### config.mk
export PLATFORM = asap7
export DESIGN_NAME = div_arbiter
export DESIGN_NICKNAME = d
export VERILOG_FILES = /design/src/rtl/div_arbiter.sv
export SDC_FILE = /design/constraint.sdc
export NUM_CORES = 1
export LEC_CHECK = 0
export BUFFER_PORTS_ARGS = -buffer_cell BUFx2_ASAP7_75t_R
export CORE_ASPECT_RATIO = 1.2
export CORE_MARGIN = 1
export CORE_UTILIZATION = 47
export CORNER = TC
export CTS_CLUSTER_DIAMETER = 8
export DETAILED_ROUTE_END_ITERATION = 8
export MAX_ROUTING_LAYER = M5
export PLACE_DENSITY = 0.91
export SETUP_SLACK_MARGIN = 50.0
export SLEW_MARGIN = 20
export SYNTH_ARGS = -nofsm -noshare
export SYNTH_HDL_FRONTEND = slang
export SYNTH_SLANG_ARGS = --single-unit
### constraint.sdc
# times in ps, capacitances in fF
create_clock -name clk -period 525 [get_ports clk]
set_input_delay 0 -clock clk [delete_from_list [all_inputs] [get_ports clk]]
set_output_delay 0 -clock clk [all_outputs]
set_load 0.5 [all_outputs]
### src/rtl/div_arbiter.sv
// div_arbiter: round-robin sharer of one divider across NUM_REQ requesters; define DIVARB_TIMEOUT_EN for a RUN watchdog
module div_arbiter #(
  parameter int NUM_REQ = 4,
  parameter int OP_WIDTH = 32,
  parameter int TIMEOUT_CYCLES = 64
) (
  input  logic                        clk,
  input  logic                        reset,
  input  logic [NUM_REQ-1:0]          req,
  input  logic [NUM_REQ*OP_WIDTH-1:0] req_dividend,
  input  logic [NUM_REQ*OP_WIDTH-1:0] req_divisor,
  output logic [NUM_REQ-1:0]          ack,
  output logic [OP_WIDTH-1:0]         res_quotient,
  output logic [OP_WIDTH-1:0]         res_remainder,
  output logic                        res_err,
  output logic                        busy,
  output logic [2:0]                  grant_id,
  output logic                        div_reset,
  output logic                        div_start,
  output logic [OP_WIDTH-1:0]         div_dividend,
  output logic [OP_WIDTH-1:0]         div_divisor,
  input  logic [OP_WIDTH-1:0]         div_quotient,
  input  logic [OP_WIDTH-1:0]         div_remainder,
  input  logic                        div_done
);
  typedef enum logic [2:0] {IDLE, LOAD, RUN, ZERO, RESP} state_t;
  state_t state;
  logic [2:0] last, win;
  logic [OP_WIDTH-1:0] win_dvd, win_dvs;
  logic [NUM_REQ-1:0] grant_oh;
  logic tmo;
  assign grant_oh = NUM_REQ'(1) << grant_id;
`ifdef DIVARB_TIMEOUT_EN
  localparam int CW = $clog2(TIMEOUT_CYCLES + 1);
  logic [CW-1:0] tmo_cnt;
  // watchdog counts RUN cycles and is held clear outside RUN
  always_ff @(posedge clk or posedge reset)
    if (reset) tmo_cnt <= '0;
    else tmo_cnt <= (state == RUN) ? tmo_cnt + 1'b1 : '0;
  assign tmo = (state == RUN) && (tmo_cnt == CW'(TIMEOUT_CYCLES - 1));
`else
  assign tmo = 1'b0;
`endif
  // winner is the lowest requester above last, falling back to the lowest overall (wrap)
  always_comb begin
    win = '0;
    win_dvd = '0;
    win_dvs = '0;
    for (int i = NUM_REQ - 1; i >= 0; i--)
      if (req[i]) begin
        win = 3'(i);
        win_dvd = req_dividend[i*OP_WIDTH +: OP_WIDTH];
        win_dvs = req_divisor[i*OP_WIDTH +: OP_WIDTH];
      end
    for (int i = NUM_REQ - 1; i >= 0; i--)
      if (req[i] && 3'(i) > last) begin
        win = 3'(i);
        win_dvd = req_dividend[i*OP_WIDTH +: OP_WIDTH];
        win_dvs = req_divisor[i*OP_WIDTH +: OP_WIDTH];
      end
  end
  // sequencer: grant, drive the divider, collect or synthesize the result, pulse ack
  always_ff @(posedge clk or posedge reset)
    if (reset) begin
      state <= IDLE;
      ack <= '0;
      res_quotient <= '0;
      res_remainder <= '0;
      res_err <= 1'b0;
      busy <= 1'b0;
      grant_id <= '0;
      div_reset <= 1'b1;
      div_start <= 1'b0;
      div_dividend <= '0;
      div_divisor <= '0;
      last <= 3'(NUM_REQ - 1);
    end else begin
      case (state)
        IDLE: if (|req) begin
          div_dividend <= win_dvd;
          div_divisor <= win_dvs;
          grant_id <= win;
          busy <= 1'b1;
          state <= (win_dvs == '0) ? ZERO : LOAD;
        end
        LOAD: begin
          div_reset <= 1'b0;
          div_start <= 1'b1;
          state <= RUN;
        end
        RUN: if (div_done || tmo) begin
          res_quotient <= div_done ? div_quotient : '1;
          res_remainder <= div_done ? div_remainder : '0;
          res_err <= !div_done;
          div_start <= 1'b0;
          ack <= grant_oh;
          state <= RESP;
        end
        ZERO: begin
          res_quotient <= '1;
          res_remainder <= div_dividend;
          res_err <= 1'b1;
          ack <= grant_oh;
          state <= RESP;
        end
        RESP: begin
          ack <= '0;
          last <= grant_id;
          busy <= 1'b0;
          div_reset <= 1'b1;
          state <= IDLE;
        end
        default: state <= IDLE;
      endcase
    end
endmodule

# Word-level counts from Yosys, hierarchy flattened
# Cells that the tools add are included.
[word_totals] register_bits=145 input_bits=327 out_inout_bits=139 elab_cells=78
[op_classes] magnitude_cmp=3 eq_ne=6 n_shift=1 muxes=38 reduce_logical=18
[op_table] op="$mux 32" count=16
[op_table] op="$pmux 32 s2" count=2
[op_table] op="$logic_not 32->1" count=1
[op_table] op="$mux 3" count=8
[op_table] op="$pmux 3 s4" count=1
[op_table] op="$pmux 4 s3" count=1
[op_table] op="$reduce_and 2->1" count=6
[op_table] op="$pmux 1 s2" count=4
[op_table] op="$reduce_bool 2->1" count=4
[op_table] op="$eq 3x2->1 const B" count=2
[op_table] op="$gt 2x3->1 const A" count=2
[op_table] op="$mux 2" count=2
[op_table] op="$mux 4" count=1
[op_table] op="$ne 2x2->1 const B" count=2
[op_table] op="$reduce_or 4->1" count=1
[op_table] op="$shl 1x3->4 const A" count=1
[op_table] op="$eq 3x1->1 const B" count=1
[op_table] op="$eq 3x3->1 const B" count=1
[op_table] op="$gt 1x3->1 const A" count=1
[op_table] op="$logic_and 1x1->1" count=3
[op_table] op="$logic_not 3->1" count=1
[op_table] op="$mux 1" count=3
[op_table] op="$reduce_bool 3->1" count=1
[op_table] op="$logic_not 1->1" count=1

# Logic depth before layout (Yosys ltp)
# Gate-level depths: netlist (run 1).
[depth] ltp_word=11 ltp_mapped=11 depth_no_buf=9

# Worst setup path after synthesis (run 1)
# No wires, ideal clock.
[synth_path] kind="flip-flop to flip-flop" from="register last[0]" to="register state[1]" setup_time_ps=26.8 t_arrival_ps=362.7 required_time_ps=498.2 setup_slack_ps=135.5 path_stages_with_launch=11 path_buffers=1 synth_period_minus_slack_ps=389.5 cell_sequence="DFFASRHQNx1 OAI21x1 AND2x4 BUFx3 AO221x1 AO21x1 AO32x1 OR4x1 OR4x1 OR5x1 AOI22x1"
[synth_between] elab_chain_cells=9 elab_cells_between_ends=13 cone_classes="3 x order compare; 6 x mux; 4 x reduce/logical"
[synth_lines] element="start: declaration" line_no="28" rtl="logic [2:0] last, win;"
[synth_lines] element="start signal: assignment" line_no="76" rtl="last <= 3'(NUM_REQ - 1);"
[synth_lines] element="start signal: assignment" line_no="108" rtl="last <= grant_id;"
[synth_lines] element="$gt 2x3->1" line_no="56" rtl="if (req[i] && 3'(i) > last) begin"
[synth_lines] element="$logic_and 1x1->1" line_no="56"
[synth_lines] element="$mux 32 (2 in a row)" line_no="56"
[synth_lines] element="$mux 32 *" line_no="56"
[synth_lines] element="$logic_not 32->1 *" line_no="84" rtl="state <= (win_dvs == '0) ? ZERO : LOAD;"
[synth_lines] element="$mux 2 *" line_no="84"
[synth_lines] element="$mux 3 *" line_no="79" rtl="IDLE: if (|req) begin"
[synth_lines] element="$pmux 3 s4 *" line_no="78" rtl="case (state)"
[synth_lines] element="end signal: assignment" line_no="84"
[synth_lines] element="end: declaration" line_no="27" rtl="state_t state;"
# Mark *: on every way between the ends. The rest lies on a longest branch, timed or not. The select of a mux whose other input is x is not followed.
# A chain may end at the register's enable or synchronous reset.

# Worst setup path after layout (run 1)
# Same ends and word-level chain as after synthesis.

==> reports/results.md, run 1 <==
| Parameter | Reported | Unit |
| --- | --- | --- |
| Outcome | finished, final reports clean | - |
| Area of the die | 419 | um^2 |
| Share of the clock period used by the worst path | 90.0 | % |
| Post-CTS setup repair buffer count | 0 | - |
| Post-route worst setup slack | 52.7 | ps |
| Worst path top cell family by delay | simple AND/OR/NAND/NOR gates | - |
| Logic gate share of total power | 60.7 | % |
| TritonCTS buffer count | 17 | - |
| H-tree lvl count | 4 | - |
| Synthesized flop and latch total | 143 | - |
| IR drop worst, VDD | 4880 | uV |
| Buffers plus inverters on the worst setup path | 2 | - |
| Antenna Diode Count | 0 | - |
| Count of unresolved DRC violations after routing | 0 | - |
| Register area share after synthesis | 33.9 | % |
| Drt pass-1 iters | 5 | - |
| Path category of the worst min-delay check | primary input to flop | - |
| Worst setup path endpoint | state[1] | - |
| Pin count of the biggest net entering global routing | 70 | - |
| Cell at the slowest stage of the critical path | DFFASRHQNx1_ASAP7_75t_R | - |
| Setup repair after global routing missed its margin | no | - |
| Worst setup path category | flop to flop | - |
| Area after detailed placement | 198 | um^2 |
| Arrival time at the worst endpoint | 535 | ps |
| HPWL after detailed placement | 4.24 | mm |
| Overall Global Routing Usage | 24.5 | % |
| Gate Count Post-Synth | 1266 | - |
| Worst clock skew | 5.97 | ps |
| First-pass GRT wire length | 9.76 | mm |
| Tightest Pin Transition | 252 | ps |
| Final setup fails | 0 | - |
| Worst R2R End | state[1] | - |
| Total via count in the routed design | 19400 | - |
| Leakage power of the design | 175 | nW |
| Number of nets with antenna violations after detailed routing | 0 | - |
| Clk sinks | 143 | - |
| Slowest stage delay, CP | 84 | ps |
| Register-to-register setup slack | 53 | ps |
| CP Data Required Time | 587 | ps |
| Synthesized area divided by synthesized cell count | 0.126 | um^2 |
| Post-route design area | 237 | um^2 |
| Power per cell area | 10700 | nW/um^2 |
| Iteration-0 DRC Markers | 777 | - |
| Leading cell type in the layout, fill and taps excluded | BUFx2_ASAP7_75t_R | - |
| Upper clock frequency limit | 2120 | MHz |
| Power dissipated by switching net loads | 1.01 | mW |
| Die boundary height | 22.2 | um |
| Layout Nets | 2576 | - |
| Number of global-route vias before repair | 17300 | - |
| Initial Util | 47.7 | % |
| GR Util M4 | 7.22 | % |
| Critical path cell sequence | AND2x2 -> NAND2x1 -> BUFx3 -> OA21x2 -> AO32x1 -> OR4x1 -> OR4x1 -> OR5x1 -> BUFx2 -> AOI22x1 | - |
| Clock network fraction of total power | 12.1 | % |
| Maximum fanout count along the critical path | 27 | - |
| End-of-flow core utilization | 70.5 | % |
| Stages on the worst setup path | 10 | - |
| Sequential share of power | 27.3 | % |
| Dpl ws | 85.3 | ps |
| Gr busiest metal | M3 | - |
| Source-to-sink clock delay at the later pin of the worst-skew pair | 86 | ps |
| Final routed wire length divided by cell count | 2.87 | um |
| Endpoint class of the critical path | flop | - |
| Die Span X | 18.8 | um |
| Master cell of the clock root buffer | BUFx4_ASAP7_75t_R | - |
| M2 demand-to-capacity share in global routing | 36.8 | % |
| Number of buffers inserted by hold repair at cts | 395 | - |
| Number of cells on the worst reg-to-reg path | 10 | - |
| Max_slew headroom | 21.1 | % |
| Post-Synthesis Cell Area | 160 | um^2 |
| Core ar. | 336 | um^2 |
| Via-to-Cell Ratio | 8.04 | - |
| Commonest cells after routing, fill and taps aside | 918 x BUFx2_ASAP7_75t_R, 209 x INVx1_ASAP7_75t_R, 143 x DFFASRHQNx1_ASAP7_75t_R, 143 x TIEHIx1_ASAP7_75t_R, 141 x AO21x1_ASAP7_75t_R | - |
| Critical R2R Launch | last[0] | - |
| Worst setup SP type | flop | - |
| Final max-slew violation count | 0 | - |
| Critical Path Start | last[0] | - |
| Yosys warnings | 1 | - |
| Fraction of final layout cells with drive strength greater than 1 | 55.4 | % |
| CTS tree | built | - |
| M3 Use GR | 39.6 | % |
| Library cell appearing most often on the critical path | OR4x1_ASAP7_75t_R | - |
| P_int | 1.52 | mW |
| Final-layout setup total negative slack | 0 | ps |
| Site Rows | 74 | - |
| Tmin final | 472 | ps |
| Number of distinct standard cells referenced by the synthesized netlist | 31 | - |
| Final hold slack | 3.33 | ps |
| Total global routing overflow | 0 | - |
| Count of maximum capacitance violations | 0 | - |
| Total Wirelength | 6.92 | mm |
| Fraction of power spent switching nets | 39.9 | % |
| Endpoints failing hold | 0 | - |
| Clk pin slew, worst setup/hold paths | 16 | ps |
| Buffers on Ports | 464 | - |
| Area added between synthesis and finish | 47.8 | % |
| Count of pins on the block boundary | 466 | - |
| Routability Congestion | 0.768 | - |
| CTS max path bufs | 2 | - |
sequential cells by signal, summed over array words and instances, names as in the netlist, 2 cells and up:
signal         flops
div_dividend      32
div_divisor       32
res_quotient      32
res_remainder     32
ack                4
state              3
grant_id           2
last               2
worst min path at each step:
stage / depth (start not counted) / endpoint / startpoint / slack, ps
finish: 7 / res_quotient[30] / div_quotient[30] / 3
global route: 7 / res_quotient[30] / div_quotient[30] / -1
CTS: 3 / div_dividend[16] / req_dividend[48] / -32
detailed placement: 3 / res_quotient[8] / div_quotient[8] / 24
global placement: 3 / res_quotient[16] / div_quotient[16] / 24
floorplan: 2 / res_quotient[0] / div_quotient[0] / 6
kinds of logic (layout without fill, tap and decap cells):
family	after synthesis	count (layout)	synth area share, %
buf+inv	339	1192	11.8
flops	143	143	33.9
simple gates	207	207	11.6
other cells	2	144	0.0546
compound gates	575	575	42.8
through the flow:
| step | std cells | power [mW] |
|---|---|---|
| 2_1_floorplan | 1408 | 1.60 |
| 6_report | 2409 | 2.53 |
| 3_5_place_dp | 1923 | 1.95 |
| 3_3_place_gp | 1921 | 1.92 |
| 4_1_cts | 2349 | 2.42 |
| 5_1_grt | 2409 | 2.59 |
final cells by class:
class                      instances  area (um^2)
fill                            1289         98.8
multi-input combinational        782         87.0
timing repair buffer             949         70.1
sequential                       143         54.2
inverter                         212         9.35
tie                              144         6.30
tap                              148         4.32
clock buffer                      18         3.57
clock inverter                    13         1.91
worst min-delay path, delay by kind of cell:
kind                   cells  cell delay (ps)
buffers and inverters      6               94
AO/OA/AOI/OAI              1               10
routing by layer:
metal  vias up  wire, um
M7           -         0
M6           0         0
M5           0       575
M4         593      1300
M3        2869      3340
M2        9505      1710
M1        6408         -
Yosys cell counts:
cell	n	area, um^2
NOR2x1_ASAP7_75t_R	10	0.875
OR5x1_ASAP7_75t_R	2	0.233
TIEHIx1_ASAP7_75t_R	1	0.0437
OR2x2_ASAP7_75t_R	14	1.22
AOI21x1_ASAP7_75t_R	39	4.55
OR4x1_ASAP7_75t_R	7	0.714
BUFx6f_ASAP7_75t_R	2	0.292
OA211x2_ASAP7_75t_R	115	13.4
AOI211x1_ASAP7_75t_R	22	3.85
AND3x1_ASAP7_75t_R	16	1.40
BUFx3_ASAP7_75t_R	8	0.700
AND2x2_ASAP7_75t_R	70	6.12
INVx1_ASAP7_75t_R	210	9.19
AO221x1_ASAP7_75t_R	69	10.1
AO21x1_ASAP7_75t_R	141	12.3
AND4x1_ASAP7_75t_R	6	0.612
NAND2x1_ASAP7_75t_R	47	4.11
BUFx2_ASAP7_75t_R	117	8.53
AO22x1_ASAP7_75t_R	7	0.919
OA22x2_ASAP7_75t_R	2	0.292
OR3x1_ASAP7_75t_R	32	2.80
AOI22x1_ASAP7_75t_R	35	5.10
AOI221x1_ASAP7_75t_R	23	4.69
AND5x1_ASAP7_75t_R	1	0.117
AND2x4_ASAP7_75t_R	2	0.292
INVx2_ASAP7_75t_R	2	0.117
TIELOx1_ASAP7_75t_R	1	0.0437
OAI21x1_ASAP7_75t_R	8	0.933
AO32x1_ASAP7_75t_R	48	5.60
OA21x2_ASAP7_75t_R	66	6.74
DFFASRHQNx1_ASAP7_75t_R	143	54.2
power by group through the flow:
| stage | registers [mW] | logic [mW] | clock network [mW] |
|---|---|---|---|
| after floorplan | 0.666 | 0.938 | 0 |
| after global placement | 0.679 | 1.24 | 0 |
| after detailed placement | 0.684 | 1.26 | 0 |
| after CTS | 0.676 | 1.44 | 0.303 |
| after global routing | 0.694 | 1.58 | 0.316 |
| final | 0.691 | 1.54 | 0.305 |
No activity file was read; power rests on OpenSTA's default activity.
==> run 2, diff against run 1 <==
==> config.mk (replaced) <==
export PLATFORM = asap7
export DESIGN_NAME = div_arbiter
export DESIGN_NICKNAME = d
export VERILOG_FILES = /design/src/rtl/div_arbiter.sv
export SDC_FILE = /design/constraint.sdc
export NUM_CORES = 1
export LEC_CHECK = 0
export CORE_ASPECT_RATIO = 1.2
export CORE_MARGIN = 1
export CORE_UTILIZATION = 58
export CORNER = TC
export CTS_CLUSTER_DIAMETER = 8
export DETAILED_ROUTE_END_ITERATION = 8
export DONT_BUFFER_PORTS = 1
export MAX_ROUTING_LAYER = M5
export PLACE_DENSITY = 0.9
export SETUP_SLACK_MARGIN = 50.0
export SLEW_MARGIN = 20
export SYNTH_ARGS = -nofsm -noshare
export SYNTH_HDL_FRONTEND = slang
export SYNTH_SLANG_ARGS = --single-unit
export TNS_END_PERCENT = 50
==> constraint.sdc (replaced) <==
# times in ps, capacitances in fF
create_clock -name clk -period 400 [get_ports clk]
set_input_delay 0 -clock clk [delete_from_list [all_inputs] [get_ports clk]]
set_output_delay 0 -clock clk [all_outputs]
set_load 0.5 [all_outputs]
==> run 2 against run 1 <==
Against the previous run: the run now ends with setup timing unresolved; global-route usage is 0.97 points higher; first-iteration DRC count is 25% higher; worst hold slack worse by 0.53 ps; sequential cell count stayed put; final cell count is 9.9% lower; count of clock-buffer cells in the layout is 4 higher; clock power is 37% higher; maximum frequency is 15% higher; largest cell class unchanged.
==> reports/results.md, run 2 (same netlist as run 1, synthesis figures left out) <==
| Parameter | Reported | Unit | vs previous |
| --- | --- | --- | --- |
| Outcome | finished, violations left | - |  |
| Failing checks | setup timing | - |  |
| Final hold slack | 2.80 | ps | -0.527 ps |
| Overall Global Routing Usage | 25.4 | % | +0.97 points |
| Commonest cells after routing, fill and taps aside | 649 x BUFx2_ASAP7_75t_R, 209 x INVx1_ASAP7_75t_R, 143 x DFFASRHQNx1_ASAP7_75t_R, 143 x TIEHIx1_ASAP7_75t_R, 141 x AO21x1_ASAP7_75t_R | - |  |
| CP Data Required Time | 464 | ps | -123 ps |
| Share of the clock period used by the worst path | 103 | % | +13 points |
| Routability Congestion | 0.766 | - | -0.23% |
| Area of the die | 347 | um^2 | -17% |
| Core ar. | 274 | um^2 | -18% |
| CTS tree | built | - |  |
| M3 WL | 3.40 | mm | +1.6% |
| Source-to-sink clock delay at the later pin of the worst-skew pair | 86 | ps | about the same |
| Antenna Diode Count | 0 | - | unchanged |
| Final max-slew violation count | 0 | - | unchanged |
| Iteration-0 DRC Markers | 975 | - | +25% |
| Fraction of final layout cells with drive strength greater than 1 | 50.5 | % | -4.9 points |
| Clock network fraction of total power | 12.9 | % | +0.8 points |
| Initial Util | 58.5 | % | +11 points |
| Count of maximum capacitance violations | 0 | - | unchanged |
| Die Span X | 17.2 | um | -8.9% |
| Via-to-Cell Ratio | 9.00 | - | +12% |
| Layout Nets | 2351 | - | -8.7% |
| Leakage power of the design | 163 | nW | -6.6% |
| Upper clock frequency limit | 2430 | MHz | +15% |
| Master cell of the clock root buffer | BUFx4_ASAP7_75t_R | - |  |
| Worst clock skew | 5.90 | ps | -0.0659 ps |
| Buffers on Ports | 0 | - | -100% |
| Drt pass-1 iters | 5 | - | unchanged |
| Dpl ws | -6.28 | ps | -91.6 ps |
| Count of unresolved DRC violations after routing | 0 | - | unchanged |
| Total global routing overflow | 0 | - | unchanged |
| Maximum fanout count along the critical path | 19 | - | -30% |
| Path category of the worst min-delay check | primary input to flop | - |  |
| Endpoints failing hold | 0 | - | unchanged |
| Max_slew headroom | 38.0 | % | +17 points |
| P_int | 1.93 | mW | +27% |
| First-pass GRT wire length | 8.49 | mm | -13% |
| Setup repair after global routing missed its margin | yes | - |  |
| Number of nets with antenna violations after detailed routing | 0 | - | unchanged |
| Power per cell area | 14500 | nW/um^2 | +36% |
| Post-route worst setup slack | -12.2 | ps | -64.9 ps |
| Power, Total | 3.22 | mW | +27% |
| Leading cell type in the layout, fill and taps excluded | BUFx2_ASAP7_75t_R | - |  |
| HPWL after detailed placement | 3.80 | mm | -10% |
| Detailed-routing wirelength on M2 | 1.50 | mm | -12% |
| Worst setup SP type | flop | - |  |
| Count of pins on the block boundary | 466 | - | unchanged |
| CTS max path bufs | 2 | - | unchanged |
| Final routed wire length divided by cell count | 3.45 | um | +20% |
| Total via count in the routed design | 19500 | - | +0.86% |
| H-tree lvl count | 4 | - | unchanged |
| Power dissipated by switching net loads | 1.29 | mW | +28% |
| Tightest Pin Transition | 198 | ps | -54.2 ps |
| Fraction of power spent switching nets | 40.1 | % | +0.22 points |
| Die boundary height | 20.2 | um | -9.1% |
| TritonCTS buffer count | 17 | - | unchanged |
| Logic gate share of total power | 58.8 | % | -1.9 points |
| M4 wirelength from detailed routing | 1.74 | mm | +34% |
| Sequential share of power | 28.2 | % | +0.9 points |
| Worst setup path category | flop to flop | - |  |
| Endpoint class of the critical path | flop | - |  |
| Total Wirelength | 7.49 | mm | +8.2% |
| Site Rows | 67 | - | -9.5% |
| Clk sinks | 143 | - | unchanged |
| Pin count of the biggest net entering global routing | 93 | - | +33% |
| IR drop worst, VDD | 5750 | uV | +18% |
| Clk pin slew, worst setup/hold paths | 17 | ps | about the same |
| Final setup fails | 1 | - | +1 |
| Number of global-route vias before repair | 14200 | - | -18% |
| Arrival time at the worst endpoint | 476 | ps | -58 ps |
| Tmin final | 412 | ps | -60.1 ps |
| Area added between synthesis and finish | 38.6 | % |  |
==> run 2: cell count changes in the layout (fill, tap and decap cells not counted), sizes merged <==
cell	previous run	this run
BUF	967	746
CKINVDC	3	1
INV	222	221
==> run 2: final cells by class <==
type,instances,area (um^2)
repair buffers,724,55.6
flip-flops and latches,143,54.2
multi-input cells,782,87.2
fillers,909,51.6
inverters,212,9.35
well taps,134,3.91
clock inverters,10,1.12
clock buffers,22,4.20
tie cells,144,6.30
==> run 2: per-layer routing <==
metal | vias up | GRT usage (%) | share of wire [%]
M7 | - | - | 0
M6 | 0 | - | 0
M5 | 0 | 8.22 | 11
M4 | 1045 | 10.2 | 23
M3 | 3435 | 39.9 | 45
M2 | 9102 | 37.7 | 20
M1 | 5959 | - | -
==> run 2: power by group through the flow <==
stage               clock (mW)  sequential [mW]  combinational [mW]
global placement             0            0.888                1.43
CTS                      0.407            0.882                1.68
global route             0.427            0.912                1.93
detailed placement           0            0.894                1.44
finish                   0.418            0.910                1.90
floorplan                    0            0.875                1.23
==> run 2: worst paths after layout <==
| check | start | end | slack (ps) | cells past startpoint |
|---|---|---|---|---|
| worst max register to register | last[1] | state[1] | -12 | 10 |
| worst max-delay path | last[1] | state[1] | -12 | 10 |
| worst min register to register | div_divisor[31] | div_divisor[31] | 58 | 1 |
| min in group asynchronous | reset | div_reset | 21 | 8 |
| max in group asynchronous | reset | div_divisor[16] | 271 | 9 |
| worst min-delay path | req_divisor[78] | state[1] | 3 | 6 |
==> run 2: metrics by stage <==
step / setup TNS (ps) / cells / utilization [%] / cell area, um^2
2_1_floorplan: 0 / 1408 / - / 166
3_3_place_gp: -2.75 / 1481 / 61.3 / 168
3_5_place_dp: -6.28 / 1481 / 61.3 / 168
4_1_cts: 0 / 1819 / 71.6 / 196
5_1_grt: -19.5 / 2171 / 81.1 / 222
6_report: -12.2 / 2171 / 81.1 / 222
==> run 2: critical path, stage by stage (launching register included) <==
cell and delay (ps):
DFFASRHQNx1_ASAP7_75t_R 61, BUFx6f_ASAP7_75t_R 24, OAI21x1_ASAP7_75t_R 22, AND2x6_ASAP7_75t_R 39, AO221x1_ASAP7_75t_R 38, AO21x1_ASAP7_75t_R 24
AO32x1_ASAP7_75t_R 34, OR4x1_ASAP7_75t_R 41, OR4x1_ASAP7_75t_R 37, OR5x1_ASAP7_75t_R 46, AOI22x1_ASAP7_75t_R 16
==> run 2: what timing repair did <==
action | in CTS | in global routing
hold buffers | 304 | 350
pin swaps | 0 | 1
hold endpoints to repair | 221 | 105
endpoints found under the setup margin | 1 | 47
gates cloned | 1 | 2
setup buffers | 1 | 0
==> run 3, diff against run 2 <==
--- a/config.mk
+++ b/config.mk
@@ -14,6 +14,7 @@
 export DONT_BUFFER_PORTS = 1
 export MAX_ROUTING_LAYER = M5
 export PLACE_DENSITY = 0.9
+export RECOVER_POWER = 100
 export SETUP_SLACK_MARGIN = 50.0
 export SLEW_MARGIN = 20
 export SYNTH_ARGS = -nofsm -noshare
==> run 3 against run 2 <==
Against the previous run: combinational power about the same; sequential cell count stayed put; count of clock-buffer cells in the layout did not move; sequential share of layout area barely moved; the flow finishes with violations (slew limit, setup timing).
==> reports/results.md, run 3 (same netlist as run 1, synthesis figures left out) <==
| Parameter | Reported | Unit | vs previous |
| --- | --- | --- | --- |
| Clk sinks | 143 | - | unchanged |
| Commonest cells after routing, fill and taps aside | 655 x BUFx2_ASAP7_75t_R, 209 x INVx1_ASAP7_75t_R, 143 x DFFASRHQNx1_ASAP7_75t_R, 143 x TIEHIx1_ASAP7_75t_R, 141 x AO21x1_ASAP7_75t_R | - |  |
| Count of maximum capacitance violations | 0 | - | unchanged |
| Pin count of the biggest net entering global routing | 93 | - | unchanged |
| Final hold slack | 2.34 | ps | -0.464 ps |
| Total global routing overflow | 0 | - | unchanged |
| Drt pass-1 iters | 5 | - | unchanged |
| Die boundary height | 20.2 | um | unchanged |
| CP Data Required Time | 464 | ps | about the same |
| Critical Path Start | last[1] | - |  |
| Buffers on Ports | 0 | - | unchanged |
| Antenna Diode Count | 0 | - | unchanged |
| Fraction of final layout cells with drive strength greater than 1 | 50.5 | % | unchanged |
| Layout Nets | 2351 | - | unchanged |
| P_int | 1.93 | mW | about the same |
| Area after detailed placement | 168 | um^2 | unchanged |
| Layout Cells excl Fill | 2171 | - | unchanged |
| Overall Global Routing Usage | 25.4 | % | unchanged |
| Leading cell type in the layout, fill and taps excluded | BUFx2_ASAP7_75t_R | - |  |
| Clock network fraction of total power | 13.0 | % | about the same |
| Sequential share of power | 28.3 | % | about the same |
| Area of the die | 347 | um^2 | unchanged |
| Iteration-0 DRC Markers | 984 | - | +0.92% |
| First-pass GRT wire length | 8.49 | mm | unchanged |
| Post-route worst setup slack | -14.0 | ps | -1.85 ps |
| Initial Util | 58.5 | % | unchanged |
| Tmin final | 414 | ps | +1.85 ps |
| CTS tree | built | - |  |
| Critical R2R Launch | last[1] | - |  |
| Post-route design area | 222 | um^2 | -0.16% |
| Endpoints failing hold | 0 | - | unchanged |
| Leakage power of the design | 162 | nW | -0.43% |
| IR drop worst, VDD | 5720 | uV | -0.63% |
| Master cell of the clock root buffer | BUFx4_ASAP7_75t_R | - |  |
| Power dissipated by switching net loads | 1.29 | mW | about the same |
| Arrival time at the worst endpoint | 478 | ps | about the same |
| Number of nets with antenna violations after detailed routing | 0 | - | unchanged |
| Routability Congestion | 0.766 | - | unchanged |
| Power per cell area | 14600 | nW/um^2 | +0.16% |
| Worst clock skew | 6.25 | ps | +0.352 ps |
| Tightest Pin Transition | 397 | ps | +199 ps |
| Count of unresolved DRC violations after routing | 0 | - | unchanged |
| TritonCTS buffer count | 17 | - | unchanged |
| Worst setup path category | flop to flop | - |  |
| Total Wirelength | 7.50 | mm | about the same |
| Site Rows | 67 | - | unchanged |
| H-tree lvl count | 4 | - | unchanged |
| Upper clock frequency limit | 2420 | MHz | -0.45% |
| CTS max path bufs | 2 | - | unchanged |
| Beginning of the worst hold path | div_quotient[13] | - |  |
| Source-to-sink clock delay at the later pin of the worst-skew pair | 87 | ps | about the same |
| Failing checks | slew limit, setup timing | - |  |
| Final routed wire length divided by cell count | 3.45 | um | about the same |
| Total via count in the routed design | 19400 | - | -0.74% |
| HPWL after detailed placement | 3.80 | mm | unchanged |
| Outcome | finished, violations left | - |  |
| Clk pin slew, worst setup/hold paths | 18 | ps | about the same |
| Final-layout setup total negative slack | -14.0 | ps | -1.85 ps |
| Die Span X | 17.2 | um | unchanged |
| Via-to-Cell Ratio | 8.93 | - | -0.74% |
| Max_slew headroom | -24.2 | % | -62 points |
| Endpoint class of the critical path | flop | - |  |
| Number of placed cells counting well taps | 1481 | - | unchanged |
| Fraction of power spent switching nets | 40.1 | % | about the same |
| Number of global-route vias before repair | 14200 | - | unchanged |
| Final max-slew violation count | 85 | - | +85 |
| Worst setup SP type | flop | - |  |
| Core ar. | 274 | um^2 | unchanged |
| Area added between synthesis and finish | 38.4 | % |  |
| Maximum fanout count along the critical path | 19 | - | unchanged |
| Logic gate share of total power | 58.8 | % | about the same |
| Final setup fails | 1 | - | unchanged |
| Path category of the worst min-delay check | primary input to flop | - |  |
| End-of-flow core utilization | 81.0 | % | -0.13 points |
| Share of the clock period used by the worst path | 104 | % | +0.46 points |
| Count of pins on the block boundary | 466 | - | unchanged |
| Setup repair after global routing missed its margin | yes | - |  |
==> run 3: cell types whose count changed in the layout (fill, tap and decap cells not counted) <==
cell,previous run,this run
BUFx10_ASAP7_75t_R,21,20
BUFx2_ASAP7_75t_R,649,655
BUFx3_ASAP7_75t_R,48,44
BUFx4_ASAP7_75t_R,2,3
BUFx8_ASAP7_75t_R,4,2
==> run 3: worst paths after layout <==
| check | endpoint | slack, ps | cells past startpoint |
|---|---|---|---|
| hold reg to reg | busy | 57 | 1 |
| max in group asynchronous | div_divisor[27] | 175 | 9 |
| setup / recovery | state[1] | -14 | 10 |
| setup reg to reg | state[1] | -14 | 10 |
| min in group asynchronous | div_reset | 23 | 8 |
| hold / removal | res_quotient[13] | 2 | 7 |
==> run 3: cell type report <==
type / instances / area, um^2
tie: 144 / 6.30
multi-input combinational: 782 / 87.2
clock buffer: 22 / 4.20
timing repair buffer: 724 / 55.3
tap: 134 / 3.91
fill: 912 / 52.0
clock inverter: 10 / 1.12
inverter: 212 / 9.35
sequential: 143 / 54.2
==> run 3: what timing repair did <==
action | in CTS | in global routing
setup buffers | 1 | 0
setup endpoints to repair | 1 | 47
pin swaps | 0 | 1
hold endpoints to repair | 221 | 105
hold buffers | 304 | 350
cloned | 1 | 2
==> run 3: per-layer routing <==
metal | routed length, um | up-vias | GRT usage (%) | share of wire [%]
M1 | - | 5959 | - | -
M2 | 1490 | 9047 | 37.7 | 20
M7 | 0 | - | - | 0
M6 | 0 | 0 | - | 0
M4 | 1740 | 1027 | 10.2 | 23
M3 | 3430 | 3364 | 39.9 | 46
M5 | 837 | 0 | 8.22 | 11
==> run 3: worst max-delay path, stage by stage, from the launching register on <==
cell	delay, ps
DFFASRHQNx1_ASAP7_75t_R	61
BUFx6f_ASAP7_75t_R	24
OAI21x1_ASAP7_75t_R	22
AND2x6_ASAP7_75t_R	40
AO221x1_ASAP7_75t_R	38
AO21x1_ASAP7_75t_R	24
AO32x1_ASAP7_75t_R	34
OR4x1_ASAP7_75t_R	41
OR4x1_ASAP7_75t_R	37
OR5x1_ASAP7_75t_R	45
AOI22x1_ASAP7_75t_R	16
==> run 3: through the flow <==
step	total power, mW	setup slack (ps)
4_1_cts	2.97	1.95
6_report	3.22	-14.0
3_5_place_dp	2.34	-6.28
3_3_place_gp	2.31	-2.75
5_1_grt	3.26	-19.5
2_1_floorplan	2.11	10.5
==> run 3: power groups by stage <==
stage               Combinational (mW)  Clock [mW]  Sequential (mW)
floorplan                         1.23           0            0.875
finish                            1.89       0.418            0.911
CTS                               1.68       0.407            0.882
global route                      1.92       0.427            0.913
global placement                  1.43           0            0.888
detailed placement                1.44           0            0.894
